==> config.mk <==
export PLATFORM = asap7
export DESIGN_NAME = param_microprocessor_core
export DESIGN_NICKNAME = d
export VERILOG_FILES = /design/src/rtl/param_microprocessor_core.sv
export SDC_FILE = /design/constraint.sdc
export NUM_CORES = 1
export LEC_CHECK = 0
export BUFFER_PORTS_ARGS = -buffer_cell BUFx4_ASAP7_75t_R
export CAP_MARGIN = 0
export CORE_ASPECT_RATIO = 0.9
export CORE_MARGIN = 0.75
export CORE_UTILIZATION = 40
export CORNER = WC
export DETAILED_ROUTE_END_ITERATION = 8
export SLEW_MARGIN = 20
export SYNTH_ARGS = -nofsm -noshare
export SYNTH_HDL_FRONTEND = slang
export SYNTH_SLANG_ARGS = --single-unit
==> constraint.sdc <==
# times in ps, capacitances in fF
create_clock -name clock -period 770 [get_ports clock]
set_clock_uncertainty 5 [all_clocks]
set_input_delay 77 -clock clock [delete_from_list [all_inputs] [get_ports clock]]
set_output_delay 77 -clock clock [all_outputs]
set_load 3 [all_outputs]
==> src/rtl/param_microprocessor_core.sv <==
// param_microprocessor_core
//   Parameterised single-cycle load/store core with a four-op ISA
//   (ADD, LOAD, STORE, JUMP). Data width, register count, data-memory depth
//   and PC width are parameters. All outputs are registered; the write-back
//   trace (op, strobes, wb_reg, wb_data) describes the instruction that
//   executed on the previous rising edge.
//
//   Optional build macro: CPU_HALT_EN
//     defined   - a JUMP to itself (joff = -1) executes once, then the core
//                 enters the halted state and refuses further instructions
//                 until reset.
//     undefined - the self-loop is an ordinary JUMP; halted is tied low and
//                 instr_ready is tied high.
//
//   Fetch handshake: an instruction executes on a rising edge where
//   instr_valid and instr_ready are both high. instr_ready depends only on
//   core state (never on instr_valid), and a word offered while instr_ready
//   is low is simply ignored; the source keeps presenting the word addressed
//   by instruction_address. With instr_valid low the core stalls: PC,
//   registers, memory, op, wb_* and ovf hold and every strobe is 0.
//
//   Parameter assumptions: DATA_W > RA_W, DATA_W >= MEM_AW, PC_W > 3*RA_W.
module param_microprocessor_core #(
    parameter int DATA_W = 8,
    parameter int RA_W   = 2,
    parameter int MEM_AW = 5,
    parameter int PC_W   = 8
) (
    input  logic                  clock,
    input  logic                  reset,
    input  logic [2+3*RA_W-1:0]   instruction,
    input  logic                  instr_valid,
    output logic                  instr_ready,
    output logic [PC_W-1:0]       instruction_address,
    output logic [1:0]            op,
    output logic                  mem_read,
    output logic                  mem_write,
    output logic                  reg_write,
    output logic [RA_W-1:0]       wb_reg,
    output logic [DATA_W-1:0]     wb_data,
    output logic                  ovf,
    output logic                  halted
);

    localparam int INSTR_W   = 2 + 3 * RA_W;
    localparam int NUM_REGS  = 2 ** RA_W;
    localparam int MEM_DEPTH = 2 ** MEM_AW;
    localparam int JOFF_W    = 3 * RA_W;

    localparam logic [1:0] OP_ADD   = 2'b00;
    localparam logic [1:0] OP_LOAD  = 2'b01;
    localparam logic [1:0] OP_STORE = 2'b10;
    localparam logic [1:0] OP_JUMP  = 2'b11;

    localparam logic [PC_W-1:0] PC_ONE = PC_W'(1);

    // ------------------------------------------------------------------
    // Architectural state
    // ------------------------------------------------------------------
    logic [DATA_W-1:0] regs [NUM_REGS];
    logic [DATA_W-1:0] mem  [MEM_DEPTH];
    logic [PC_W-1:0]   pc;

    // ------------------------------------------------------------------
    // Instruction field decode
    // ------------------------------------------------------------------
    logic [1:0]        f_op;
    logic [RA_W-1:0]   f_rs;
    logic [RA_W-1:0]   f_rt;
    logic [RA_W-1:0]   f_lo;
    logic [DATA_W-1:0] imm;
    logic [PC_W-1:0]   joff;

    assign f_op = instruction[INSTR_W-1 -: 2];
    assign f_rs = instruction[INSTR_W-3 -: RA_W];
    assign f_rt = instruction[INSTR_W-3-RA_W -: RA_W];
    assign f_lo = instruction[RA_W-1:0];

    // LOAD/STORE displacement is the low register field, sign-extended.
    assign imm  = {{(DATA_W-RA_W){f_lo[RA_W-1]}}, f_lo};

    // JUMP offset spans everything below the opcode, sign-extended to PC_W.
    assign joff = {{(PC_W-JOFF_W){instruction[JOFF_W-1]}}, instruction[JOFF_W-1:0]};

    // ------------------------------------------------------------------
    // Datapath (operands are the pre-edge register values, so a dependent
    // instruction on the next cycle sees the freshly written value without
    // any forwarding)
    // ------------------------------------------------------------------
    logic [DATA_W-1:0] op_a;
    logic [DATA_W-1:0] op_b;
    logic [DATA_W-1:0] sum;
    logic              add_ovf;
    logic [MEM_AW-1:0] mem_addr;
    logic [DATA_W-1:0] load_data;
    logic [PC_W-1:0]   pc_seq;
    logic [PC_W-1:0]   pc_jump;
    logic              fire;

    assign op_a      = regs[f_rs];
    assign op_b      = regs[f_rt];
    assign sum       = op_a + op_b;

    // Signed overflow: both addends share a sign the result does not.
    assign add_ovf   = (op_a[DATA_W-1] == op_b[DATA_W-1]) &&
                       (sum[DATA_W-1]  != op_a[DATA_W-1]);

    // Effective address is formed at full data width, then wrapped into
    // the memory; it can never point outside the array.
    assign mem_addr  = MEM_AW'(op_a + imm);
    assign load_data = mem[mem_addr];

    assign pc_seq    = pc + PC_ONE;
    assign pc_jump   = pc_seq + joff;

    assign fire      = instr_valid & instr_ready;

    assign instruction_address = pc;

    // ------------------------------------------------------------------
    // Optional halt on self-loop
    // ------------------------------------------------------------------
`ifdef CPU_HALT_EN
    localparam logic ST_RUN  = 1'b0;
    localparam logic ST_HALT = 1'b1;

    logic run_state;
    logic self_loop;

    // A JUMP whose offset is all ones lands back on itself.
    assign self_loop = (f_op == OP_JUMP) && (instruction[JOFF_W-1:0] == '1);

    // Run/halt state: the self-loop executes once, then the core freezes.
    always_ff @(posedge clock) begin
        if (reset) begin
            run_state <= ST_RUN;
        end else if (fire && self_loop) begin
            run_state <= ST_HALT;
        end
    end

    assign halted      = (run_state == ST_HALT);
    assign instr_ready = (run_state == ST_RUN);
`else
    assign halted      = 1'b0;
    assign instr_ready = 1'b1;
`endif

    // ------------------------------------------------------------------
    // Register file: cleared on reset, written by ADD (dest = lo field)
    // and LOAD (dest = rt field).
    // ------------------------------------------------------------------
    always_ff @(posedge clock) begin
        if (reset) begin
            for (int i = 0; i < NUM_REGS; i++) begin
                regs[i] <= '0;
            end
        end else if (fire) begin
            if (f_op == OP_ADD) begin
                regs[f_lo] <= sum;
            end else if (f_op == OP_LOAD) begin
                regs[f_rt] <= load_data;
            end
        end
    end

    // ------------------------------------------------------------------
    // Data memory: reset loads a known pattern (lower half counts up from 0,
    // upper half counts down from 0 as two's complement); STORE writes rt.
    // ------------------------------------------------------------------
    always_ff @(posedge clock) begin
        if (reset) begin
            for (int i = 0; i < MEM_DEPTH; i++) begin
                mem[i] <= (i < MEM_DEPTH / 2) ? DATA_W'(i)
                                              : DATA_W'(MEM_DEPTH / 2 - i);
            end
        end else if (fire && (f_op == OP_STORE)) begin
            mem[mem_addr] <= op_b;
        end
    end

    // ------------------------------------------------------------------
    // PC, trace outputs, strobes and sticky overflow. Strobes are cleared
    // every cycle and raised only for the instruction just executed.
    // ------------------------------------------------------------------
    always_ff @(posedge clock) begin
        if (reset) begin
            pc        <= '0;
            op        <= OP_ADD;
            mem_read  <= 1'b0;
            mem_write <= 1'b0;
            reg_write <= 1'b0;
            wb_reg    <= '0;
            wb_data   <= '0;
            ovf       <= 1'b0;
        end else begin
            mem_read  <= 1'b0;
            mem_write <= 1'b0;
            reg_write <= 1'b0;
            if (fire) begin
                op <= f_op;
                pc <= (f_op == OP_JUMP) ? pc_jump : pc_seq;
                case (f_op)
                    OP_ADD: begin
                        reg_write <= 1'b1;
                        wb_reg    <= f_lo;
                        wb_data   <= sum;
                        if (add_ovf) begin
                            ovf <= 1'b1;
                        end
                    end
                    OP_LOAD: begin
                        mem_read  <= 1'b1;
                        reg_write <= 1'b1;
                        wb_reg    <= f_rt;
                        wb_data   <= load_data;
                    end
                    OP_STORE: begin
                        mem_write <= 1'b1;
                    end
                    default: begin
                        // JUMP: only the PC changes.
                    end
                endcase
            end
        end
    end

endmodule

==> results of run 1 <==
==> per-stage QoR <==
stage	TNS [ps]	utilization (%)	area, um2	cells
after global placement	-9382	42.20	254.0	2167
after floorplan	-1660	-	244.2	1929
after detailed placement	-10782	42.20	254.0	2167
final	-1247	44.27	266.4	2219
after CTS	-1149	43.78	263.5	2207
after global routing	-3051	44.27	266.4	2219
==> placed cells by master, fill, tap and decap left out, types with 6 or more instances in the layout <==
cell type,netlist,routed
AO221x1,7,7
XNOR2x2,23,23
AND2x4,1,8
NAND2x2,0,16
BUFx16f,0,19
OR4x1,8,8
DFFHQNx1,312,312
AO21x2,7,8
AOI21x1,89,89
OAI21x1,135,135
BUFx3,22,37
NOR2x1,19,19
AND2x2,49,42
OA21x2,111,111
MAJx2,10,10
AND3x1,95,94
OA211x2,31,31
BUFx6f,4,34
BUFx2,122,75
BUFx5,0,6
AO21x1,181,180
AO33x2,32,32
BUFx4f,2,6
OR3x1,153,153
BUFx4,0,33
INVx1,123,121
FAx1,6,6
NAND2x1,336,321
==> layout make-up <==
| type | count | area share [%] |
|---|---|---|
| Clock buffer | 30 | 2.960 |
| Clock inverter | 5 | 0.3448 |
| Inverter | 125 | 2.107 |
| Multi-Input combinational cell | 1340 | 50.98 |
| Sequential cell | 312 | 34.15 |
| Tap cell | 216 | 2.364 |
| Tie cell | 2 | 0.03283 |
| Timing Repair Buffer | 189 | 7.065 |
==> cells in the mapped netlist, drive strengths merged <==
cell type    n
AND2        50
AND3        99
AND4         2
AO21       188
AO211        4
AO22         9
AO221        7
AO32         2
AO33        32
AOI21       89
AOI211       5
AOI22        1
BUF        151
DFFHQN     312
FA           6
INV        125
MAJ         10
NAND2      336
NAND3        4
NOR2        21
OA21       111
OA211       31
OA221        1
OA222        1
OAI21      135
OR2          5
OR3        153
OR4          8
OR5          2
TIEHI        1
TIELO        1
XNOR2       25
XOR2         2
==> kinds of logic after synthesis <==
logic type / Yosys count / synth area share, %
and+or+nand+nor: 680 / 24.81
AOI/OAI and AO/OA: 616 / 27.66
DFF: 312 / 37.48
buffers and inverters: 276 / 7.178
xor gates and xnor gates: 27 / 1.796
adders and majority gates: 16 / 1.045
other: 2 / 0.03604
==> per-layer routing <==
| layer | up-vias | global-route usage (%) | part of all wire (%) |
|---|---|---|---|
| M1 | 6703 | - | - |
| M2 | 10300 | 27.84 | 41 |
| M3 | 1044 | 21.42 | 47 |
| M4 | 79 | 2.008 | 10 |
| M5 | 0 | 1.467 | 1.8 |
| M6 | 0 | 0 | 0 |
| M7 | - | 0 | 0 |
==> critical path, delay by kind of cell (launching register included) <==
| family | cells | cell delay, ps |
|---|---|---|
| DFF | 1 | 87 |
| and+or+nand+nor | 5 | 208 |
| AOI/OAI and AO/OA | 6 | 297 |
| buffers and inverters | 1 | 33 |
| adders and majority gates | 2 | 98 |
| xor gates and xnor gates | 1 | 70 |
==> worst paths after layout <==
kind / to / slack, ps / depth (start not counted)
setup / recovery: regs[1][4]$_SDFFCE_PN0P_ / -37 / 15
hold reg to reg: mem[28][0]$_SDFFCE_PN0P_ / 92 / 2
setup reg to reg: regs[1][4]$_SDFFCE_PN0P_ / -37 / 15
hold / removal: reg_write$_SDFF_PP0_ / 12 / 3
==> power by group through the flow <==
stage	clock, mW	combinational [mW]	sequential [mW]
2_1_floorplan	0	0.177	0.406
3_3_place_gp	0	0.221	0.407
3_5_place_dp	0	0.221	0.407
4_1_cts	0.313	0.222	0.394
5_1_grt	0.325	0.236	0.394
6_report	0.311	0.228	0.394
==> repair_timing <==
item	in CTS	in global routing
pin swaps	5	1
setup buffers	4	8
endpoints found under the setup margin	173	261
hold buffers	0	0
gates cloned	1	0
resized for setup	4	28
==> summary.txt, run 1 <==
Run
  – # Max-Cap Violations: 0

Placement
  – DPL Wire Length: 4.345 mm
  – PortBufs: 34
  – Gpl congestion: 0.6015
  – Worst slack at placement: -78.71 ps

Power
  – Sw Pwr: 284.2 uW
  – Pwr Total: 933.6 uW
  – Leak Pwr: 3563 nW
  – Switching part of the total: 30.44%
  – Flop pwr share: 42.2%
  – Clock power share: 33.4%
  – Internal: 645.9 uW
  – Power Density: 3504 mW/mm2
  – Maximum vdd drop: 0.001546 V
  – Combinational Power Share: 24.4%

Setup path
  – WS Path Type: reg2reg
  – CP endpoint kind: flop
  – Reg2reg start: regs[2][0]$_SDFFCE_PN0P_
  – Worst stage delay on the critical path: 87 ps
  – Critical path arrival: 924 ps
  – Worst-path fanout max: 9
  – CP required: 887 ps
  – Crit. Startpoint: regs[2][0]$_SDFFCE_PN0P_
  – Slowest stage cell on the critical path: DFFHQNx1
  – CP Launch Type: flop
  – Critical path cell sequence: NAND2x1, OA211x2, AO21x2, AND2x4, FAx1, INVx1, FAx1, XNOR2x2, OR3x1, AND3x1, OA21x2, AO33x2, OR4x1, AO21x1, AO21x2

Clock network
  – TritonCTS clock tree: done
  – Worst-path clk slew: 23 ps
  – TritonCTS Buffers: 20
  – Root Driver: BUFx8
  – CTS Sinks: 312
  – Clock Tree Buf Depth: 3
  – Clock latency on the worst-skew pair: 130 ps
  – H-tree levels: 1

Layout
  – Area growth, synth to finish: 9.761%
  – Max reg flops: 256
  – Ratio of cells with drive above 1 in the final layout: 26.66%
  – Antenna cell count: 0
  – FF/Latch Area: 90.98 um2
  – FILL cells: 2969
  – Regs by FF count: mem: 256 flops, regs: 32 flops
  – Net count, final: 2007
  – Area of the multi-input gates: 135.8 um2
  – Biggest register: mem

STA
  – Period utilisation layout: 104.8%
  – Crit path time final: 807.2 ps
  – Final Hold Viols: 0
  – Max_slew headroom: 23.89%
  – Final WS setup: -37.23 ps
  – Fin. max-slew vios: 0
  – Setup violations, final: 66
  – Worst-margin pin slew: 243.5 ps
  – Fmax: 1239 MHz
  – Unrepaired setup endpoints after global routing: true
  – Final Hold Slack: 12.08 ps

Logic synthesis
  – Gate Count Post-Synth: 1929
  – Syn Nets: 1946
  – Post-Syn Area: 242.7 um2
  – Yosys top cell by area: DFFHQNx1
  – Top-area cell type share of the netlist area: 37.48%
  – Synth Warn #: 1
  – Distinct cells, synth: 45
  – Sequential share of the synthesized area: 37.48%
  – Dominant cells by area after synthesis: DFFHQNx1, NAND2x1, AO21x1
  – Post-synthesis register bit count: 312
  – Avg Cell Area, Syn: 0.1258 um2

Die
  – Die Ht: 24.87 um
  – Core ar.: 601.9 um2
  – Die width: 27.47 um
  – Cell row count: 86
  – Io pins: 37
  – Die ar.: 683.1 um2
  – Initial Utilization: 40.33%

Drt
  – M2 WL: 2.581 mm
  – Routed wl M4: 646 um
  – Number of vias per cell: 8.168
  – DR WL/cell: 2.871 um
  – Total wire length: 6.371 mm
  – Drt drc: 0
  – Detailed Routing Iterations Pass 1: 4
  – DR iter-0 viols: 500
  – Vias: 18120
  – Final ANT Viol Nets: 0
  – DR WL M3: 3.026 mm

GRT
  – Largest net degree at the start of global routing: 101
  – Vias in the first global route: 15410
  – Total Routing Usage GR: 10.88%
  – Remaining Overflow, GRT: 0
  – Global-route wire length before repair: 9.253 mm

Min path
  – Hold Path Class: in2reg
  – Hold path startpoint: instruction[7]

Status
  – Violations in the final reports: negative setup slack
  – Status: finished, violations left
Power figures use the tool's default switching activity.
==> run 2, diff against run 1 <==
==> constraint.sdc (replaced) <==
# times in ps, capacitances in fF
create_clock -name clock -period 770 [get_ports clock]
set_clock_uncertainty 5 [all_clocks]
set_input_delay 38.5 -clock clock [delete_from_list [all_inputs] [get_ports clock]]
set_output_delay 38.5 -clock clock [all_outputs]
set_load 3 [all_outputs]
==> run 2 against run 1 <==
The flow still finishes with violations (negative setup slack). Fmax increased by 0.63%. Register-to-register slack improved by 5 ps. Utilization decreased by 0.47 points. Sequential share of layout area increased by 0.37 points. Critical path type unchanged.
==> summary.txt, run 2 (synthesis results as in run 1) <==
Setup path
  – CP endpoint kind: flop (unchanged)
  – WS Path Type: reg2reg (unchanged)
  – Crit. Startpoint: regs[2][0]$_SDFFCE_PN0P_ (unchanged)
  – Worst-path fanout max: 9 (unchanged)
  – Critical path arrival: 913 ps (was 924 ps)
  – Reg2reg start: regs[2][0]$_SDFFCE_PN0P_ (unchanged)
  – CP required: 881 ps (was 887 ps)
  – CP Launch Type: flop (unchanged)

Clock network
  – Clock latency on the worst-skew pair: 129 ps (was 130 ps)
  – CTS Sinks: 312 (unchanged)
  – H-tree levels: 1 (unchanged)
  – TritonCTS clock tree: done (unchanged)
  – TritonCTS Buffers: 19 (was 20)
  – Root Driver: BUFx8 (unchanged)
  – Worst-path clk slew: 23 ps (about the same)
  – Clock Tree Buf Depth: 3 (unchanged)

Layout
  – Biggest register: mem (unchanged)
  – Most frequent cells in the layout: NAND2x1, DFFHQNx1, AO21x1, OR3x1, OAI21x1 (unchanged)
  – Area growth, synth to finish: 8.595% (was 9.761%)
  – Regs by FF count: mem: 256 flops, regs: 32 flops (unchanged)
  – Antenna cell count: 0 (unchanged)
  – FILL cells: 2869 (was 2969)
  – Ratio of cells with drive above 1 in the final layout: 25.98% (was 26.66%)
  – Commonest non-fill, non-tap cell in the layout: NAND2x1 (unchanged)
  – Net count, final: 1987 (was 2007)
  – FF/Latch Area: 90.98 um2 (unchanged)
  – Area of the multi-input gates: 136.3 um2 (was 135.8 um2)
  – Max reg flops: 256 (unchanged)

STA
  – Unrepaired setup endpoints after global routing: true (unchanged)
  – Fmax: 1247 MHz (was 1239 MHz)
  – Final WS setup: -32.16 ps (was -37.23 ps)
  – Period utilisation layout: 104.2% (was 104.8%)
  – TNS Setup: -759.2 ps (was -1247 ps)
  – Worst-margin pin slew: 274.3 ps (was 243.5 ps)
  – Final Hold Slack: 4.510 ps (was 12.08 ps)
  – Final Hold Viols: 0 (unchanged)
  – Crit path time final: 802.2 ps (was 807.2 ps)
  – Max_slew headroom: 14.29% (was 23.89%)
  – Setup violations, final: 35 (was 66)
  – Fin. max-slew vios: 0 (unchanged)

Status
  – Status: finished, violations left (unchanged)
  – Violations in the final reports: negative setup slack (unchanged)

GRT
  – M4 Use GR: 2.243% (was 2.008%)
  – Vias in the first global route: 15290 (was 15410)
  – Total Routing Usage GR: 10.86% (was 10.88%)
  – Global routing M3 resource utilization: 21.08% (was 21.42%)
  – Global-route wire length before repair: 9.237 mm (was 9.253 mm)
  – Gr busiest metal: M2 (unchanged)
  – Largest net degree at the start of global routing: 88 (was 101)
  – Remaining Overflow, GRT: 0 (unchanged)
  – GRT M2 Usage: 28.37% (was 27.84%)

Drt
  – Vias: 18150 (was 18120)
  – Drt drc: 0 (unchanged)
  – Final ANT Viol Nets: 0 (unchanged)
  – Number of vias per cell: 8.259 (was 8.168)
  – DR WL/cell: 2.895 um (was 2.871 um)
  – Detailed Routing Iterations Pass 1: 4 (unchanged)
  – Total wire length: 6.363 mm (was 6.371 mm)
  – DR iter-0 viols: 461 (was 500)

Placement
  – Gpl congestion: 0.6057 (was 0.6015)
  – PortBufs: 34 (unchanged)
  – DPL Wire Length: 4.400 mm (was 4.345 mm)

Die
  – Die Ht: 24.87 um (unchanged)
  – Die ar.: 683.1 um2 (unchanged)
  – Io pins: 37 (unchanged)
  – Die width: 27.47 um (unchanged)
  – Core ar.: 601.9 um2 (unchanged)
  – Cell row count: 86 (unchanged)
  – Initial Utilization: 40.33% (unchanged)

Power
  – Maximum vdd drop: 0.001673 V (was 0.001546 V)
  – Power Density: 3515 mW/mm2 (was 3504 mW/mm2)
  – Leak Pwr: 3458 nW (was 3563 nW)

Min path
  – Hold path startpoint: instr_valid (was instruction[7])
  – Hold Path Class: in2reg (unchanged)

Run
  – # Max-Cap Violations: 0 (unchanged)
==> run 2: changes by cell type in the layout (fill, tap and decap cells not counted), sizes merged <==
cell,before,now
INV,128,127
CKINVDC,2,1
AND3,99,100
BUF,219,199
==> run 2: critical path: stages (launching register included) <==
cell      delay [ps]
DFFHQNx1          84
NAND2x1           17
OA211x2           52
AO21x2            42
AND2x4            30
FAx1              44
INVx1             34
FAx1              53
XNOR2x2           69
OR3x1             47
AND3x2            36
OA21x2            44
AO33x2            71
OR4x1             71
AO22x2            52
OA21x2            38
==> run 2: final timing paths <==
kind / endpoint / slack (ps) / cells after the start
worst max-delay path: regs[3][6]$_DFFE_PP_ / -32 / 15
worst min-delay path: reg_write$_SDFF_PP0_ / 5 / 3
worst max register to register: regs[3][6]$_DFFE_PP_ / -32 / 15
worst min register to register: mem[26][0]$_SDFFCE_PN0P_ / 92 / 2
==> run 2: power breakdown <==
| part | total, mW | leakage [nW] | internal (mW) | switching, mW |
|---|---|---|---|---|
| Combinational | 0.230 | 2390 | 0.0885 | 0.139 |
| Sequential | 0.394 | 894 | 0.388 | 0.00516 |
| Clock | 0.303 | 171 | 0.167 | 0.135 |
==> run 2: layout make-up <==
| cell class | count | area share (%) |
|---|---|---|
| clock buffers | 30 | 2.954 |
| clock inverters | 3 | 0.1770 |
| inverters | 125 | 2.129 |
| multi-input cells | 1341 | 51.69 |
| flip-flops and latches | 312 | 34.51 |
| well taps | 216 | 2.389 |
| tie cells | 2 | 0.03319 |
| repair buffers | 169 | 6.117 |
==> run 2: metal layers <==
metal  wire (um)  vias up  part of all wire, %
M5            78        0                  1.2
M2          2653    10280                   42
M6             0        0                    0
M3          2967     1138                   47
M7             0        -                    0
M4           663       75                   10
M1             -     6663                    -
==> run 2: timing repair <==
action,CTS,global route
resized for setup,6,30
setup endpoints to repair,99,213
setup buffers,4,4
cloned,1,1
pin swaps,5,4
endpoints found under the hold margin,12,0
hold buffers,7,0
==> run 2: per-stage QoR <==
| step | cell area, um2 | total power, mW | utilization, % | worst slack (ps) | std cells |
|---|---|---|---|---|---|
| 2_1_floorplan | 243.9 | 0.5824 | - | -64.57 | 1929 |
| 6_report | 263.6 | 0.9267 | 43.80 | -32.16 | 2198 |
| 4_1_cts | 260.6 | 0.9207 | 43.31 | -24.95 | 2189 |
| 3_5_place_dp | 251.2 | 0.6271 | 41.73 | -30.26 | 2144 |
| 5_1_grt | 263.6 | 0.9469 | 43.80 | -45.60 | 2198 |
| 3_3_place_gp | 250.7 | 0.6267 | 41.65 | -27.30 | 2140 |
==> run 3, diff against run 2 <==
- HOLD_SLACK_MARGIN: default -> 12.0
==> run 3 against run 2 <==
The flow still finishes with violations (negative setup slack). Worst setup slack gained 4.0 ps. Count of clock-buffer cells in the layout is the same. Clock power hardly changed. First-iteration DRC count rose by 8.2%. Global-route usage hardly changed. Cell count increased by 0.14%. Largest cell class unchanged. Highest routed layer is now M7.
==> summary.txt, run 3 (synthesis results as in run 1) <==
Setup path
  – CP endpoint kind: flop (unchanged)
  – Worst stage delay on the critical path: 84 ps (about the same)
  – Critical path cell sequence: NAND2x1, OA211x2, AO21x2, AND2x4, FAx1, INVx1, FAx1, XNOR2x2, OR3x1, AND3x2, OA21x2, AO33x2, OR4x1, AO22x2, OA21x2 (unchanged)
  – Slowest stage cell on the critical path: DFFHQNx1 (unchanged)
  – CP Launch Type: flop (unchanged)
  – Instance count on the critical path: 15 (unchanged)
  – Worst setup endpoint: regs[3][6]$_DFFE_PP_ (unchanged)
  – CP required: 881 ps (about the same)
  – Reg2reg start: regs[2][0]$_SDFFCE_PN0P_ (unchanged)
  – WS Path Type: reg2reg (unchanged)
  – Critical path arrival: 909 ps (was 913 ps)
  – R2R cell count: 15 (unchanged)
  – Bufs and invs on worst path: 1 (unchanged)
  – Reg2Reg Setup Slack: -28 ps (was -32 ps)
  – Largest delay share family, worst path: compound AO/OA/AOI/OAI gates (unchanged)
  – Reg-to-reg endpoint: regs[3][6]$_DFFE_PP_ (unchanged)
  – Crit. Startpoint: regs[2][0]$_SDFFCE_PN0P_ (unchanged)
  – Worst-path fanout max: 9 (unchanged)

Placement
  – Gpl congestion: 0.6057 (unchanged)
  – PortBufs: 34 (unchanged)
  – DPL Wire Length: 4.400 mm (unchanged)
  – Post-DP Area: 251.2 um2 (unchanged)

Layout
  – Biggest register: mem (unchanged)
  – Max reg flops: 256 (unchanged)
  – FILL cells: 2869 (unchanged)
  – Antenna cell count: 0 (unchanged)
  – Net count, final: 1990 (was 1987)
  – Most frequent cells in the layout: NAND2x1, DFFHQNx1, AO21x1, OR3x1, OAI21x1 (unchanged)
  – Design Area, Final: 263.8 um2 (was 263.6 um2)
  – Commonest non-fill, non-tap cell in the layout: NAND2x1 (unchanged)
  – Area growth, synth to finish: 8.685% (was 8.595%)
  – Ratio of cells with drive above 1 in the final layout: 26.10% (was 25.98%)
  – Regs by FF count: mem: 256 flops, regs: 32 flops (unchanged)
  – Final Core Density: 43.83% (was 43.80%)

Min path
  – Hold Path Class: in2reg (unchanged)

STA
  – Final WS setup: -28.15 ps (was -32.16 ps)
  – Fin. max-slew vios: 0 (unchanged)
  – Period utilisation layout: 103.7% (was 104.2%)
  – Final Hold Viols: 0 (unchanged)
  – Setup violations, final: 35 (unchanged)
  – Worst-margin pin slew: 279.6 ps (was 274.3 ps)
  – Max_slew headroom: 12.64% (was 14.29%)
  – Fmax: 1253 MHz (was 1247 MHz)
  – Unrepaired setup endpoints after global routing: true (unchanged)
  – TNS Setup: -707.9 ps (was -759.2 ps)
  – Final Hold Slack: 21.12 ps (was 4.510 ps)
  – Crit path time final: 798.1 ps (was 802.2 ps)

Die
  – Die Ht: 24.87 um (unchanged)
  – Core ar.: 601.9 um2 (unchanged)
  – Die ar.: 683.1 um2 (unchanged)
  – Initial Utilization: 40.33% (unchanged)
  – Io pins: 37 (unchanged)
  – Cell row count: 86 (unchanged)
  – Die width: 27.47 um (unchanged)

Clock network
  – TritonCTS Buffers: 19 (unchanged)
  – Clock Tree Buf Depth: 3 (unchanged)
  – Clock latency on the worst-skew pair: 128 ps (was 129 ps)
  – TritonCTS clock tree: done (unchanged)
  – Worst-path clk slew: 23 ps (about the same)
  – CTS Sinks: 312 (unchanged)
  – H-tree levels: 1 (unchanged)
  – Root Driver: BUFx8 (unchanged)

GRT
  – Remaining Overflow, GRT: 0 (unchanged)
  – Vias in the first global route: 15300 (was 15290)
  – Total Routing Usage GR: 10.88% (was 10.86%)
  – Global-route wire length before repair: 9.249 mm (was 9.237 mm)
  – Largest net degree at the start of global routing: 88 (unchanged)

Drt
  – Number of vias per cell: 8.237 (was 8.259)
  – Vias: 18130 (was 18150)
  – DR iter-0 viols: 499 (was 461)
  – Detailed Routing Iterations Pass 1: 4 (unchanged)
  – Total wire length: 6.378 mm (was 6.363 mm)
  – Drt drc: 0 (unchanged)
  – DR WL M3: 2.959 mm (was 2.967 mm)
  – Final ANT Viol Nets: 0 (unchanged)
  – DR WL/cell: 2.898 um (was 2.895 um)
  – Routed wl M4: 660 um (was 663 um)
  – M2 WL: 2.673 mm (was 2.653 mm)

Power
  – Leak Pwr: 3461 nW (was 3458 nW)
  – Power Density: 3517 mW/mm2 (was 3515 mW/mm2)
  – Pwr Total: 927.7 uW (was 926.7 uW)
  – Maximum vdd drop: 0.001673 V (about the same)

Run
  – # Max-Cap Violations: 0 (unchanged)

Status
  – Violations in the final reports: negative setup slack (unchanged)
  – Status: finished, violations left (unchanged)
-- run 3: per-layer routing --
layer,vias up,part of all wire [%],global-route usage [%]
M1,6669,-,-
M2,10210,42,28.42
M3,1156,46,21.11
M4,88,10,2.243
M5,6,1.3,0.9344
M6,2,0,0
M7,-,0.063,0
-- run 3: power breakdown --
part	internal, mW	switching (mW)
clock	0.167	0.136
sequential	0.388	0.00517
combinational	0.0887	0.139
-- run 3: timing repair --
action                                  4_1_cts  5_1_grt
endpoints found under the setup margin       99      213
hold endpoints to repair                     40        0
pin swaps                                     5        4
setup buffers                                 4        4
hold buffers                                 10        0
cloned                                        1        1
resized for setup                             6       30
-- run 3: area by class of cell --
type	instances	area (um2)	share of cell area [%]
clock inverters	3	0.4666	0.1768
inverters	125	5.613	2.128
clock buffers	30	7.786	2.951
tie cells	2	0.08748	0.03316
multi-input cells	1341	136.3	51.64
repair buffers	172	16.34	6.195
well taps	216	6.299	2.387
flip-flops and latches	312	90.98	34.48
-- run 3: worst register-to-register path: stages, from the launching register on --
cell	delay (ps)
DFFHQNx1	84
NAND2x1	17
OA211x2	52
AO21x2	42
AND2x4	30
FAx1	43
INVx1	34
FAx1	53
XNOR2x2	69
OR3x1	47
AND3x2	36
OA21x2	44
AO33x2	71
OR4x1	71
AO22x2	52
OA21x2	38
-- run 3: metrics by stage --
| stage | instances | setup slack [ps] |
|---|---|---|
| 4_1_cts | 2192 | -24.95 |
| 6_report | 2201 | -28.15 |
| 5_1_grt | 2201 | -45.61 |
| 2_1_floorplan | 1929 | -64.57 |
| 3_3_place_gp | 2140 | -27.30 |
| 3_5_place_dp | 2144 | -30.26 |
-- run 3: how the worst min path moves through the flow --
stage	start	cells past startpoint	slack (ps)	endpoint
floorplan	instruction[7]	2	70	mem_write$_SDFF_PP0_
global placement	mem[14][5]$_SDFFCE_PN0P_	2	91	mem[14][5]$_SDFFCE_PN0P_
detailed placement	mem[26][3]$_SDFFCE_PN0P_	2	92	mem[26][3]$_SDFFCE_PN0P_
CTS	instruction[3]	3	15	wb_reg[1]$_SDFFE_PP0P_
global route	instruction[3]	3	16	wb_reg[1]$_SDFFE_PP0P_
finish	instruction[3]	3	21	wb_reg[1]$_SDFFE_PP0P_
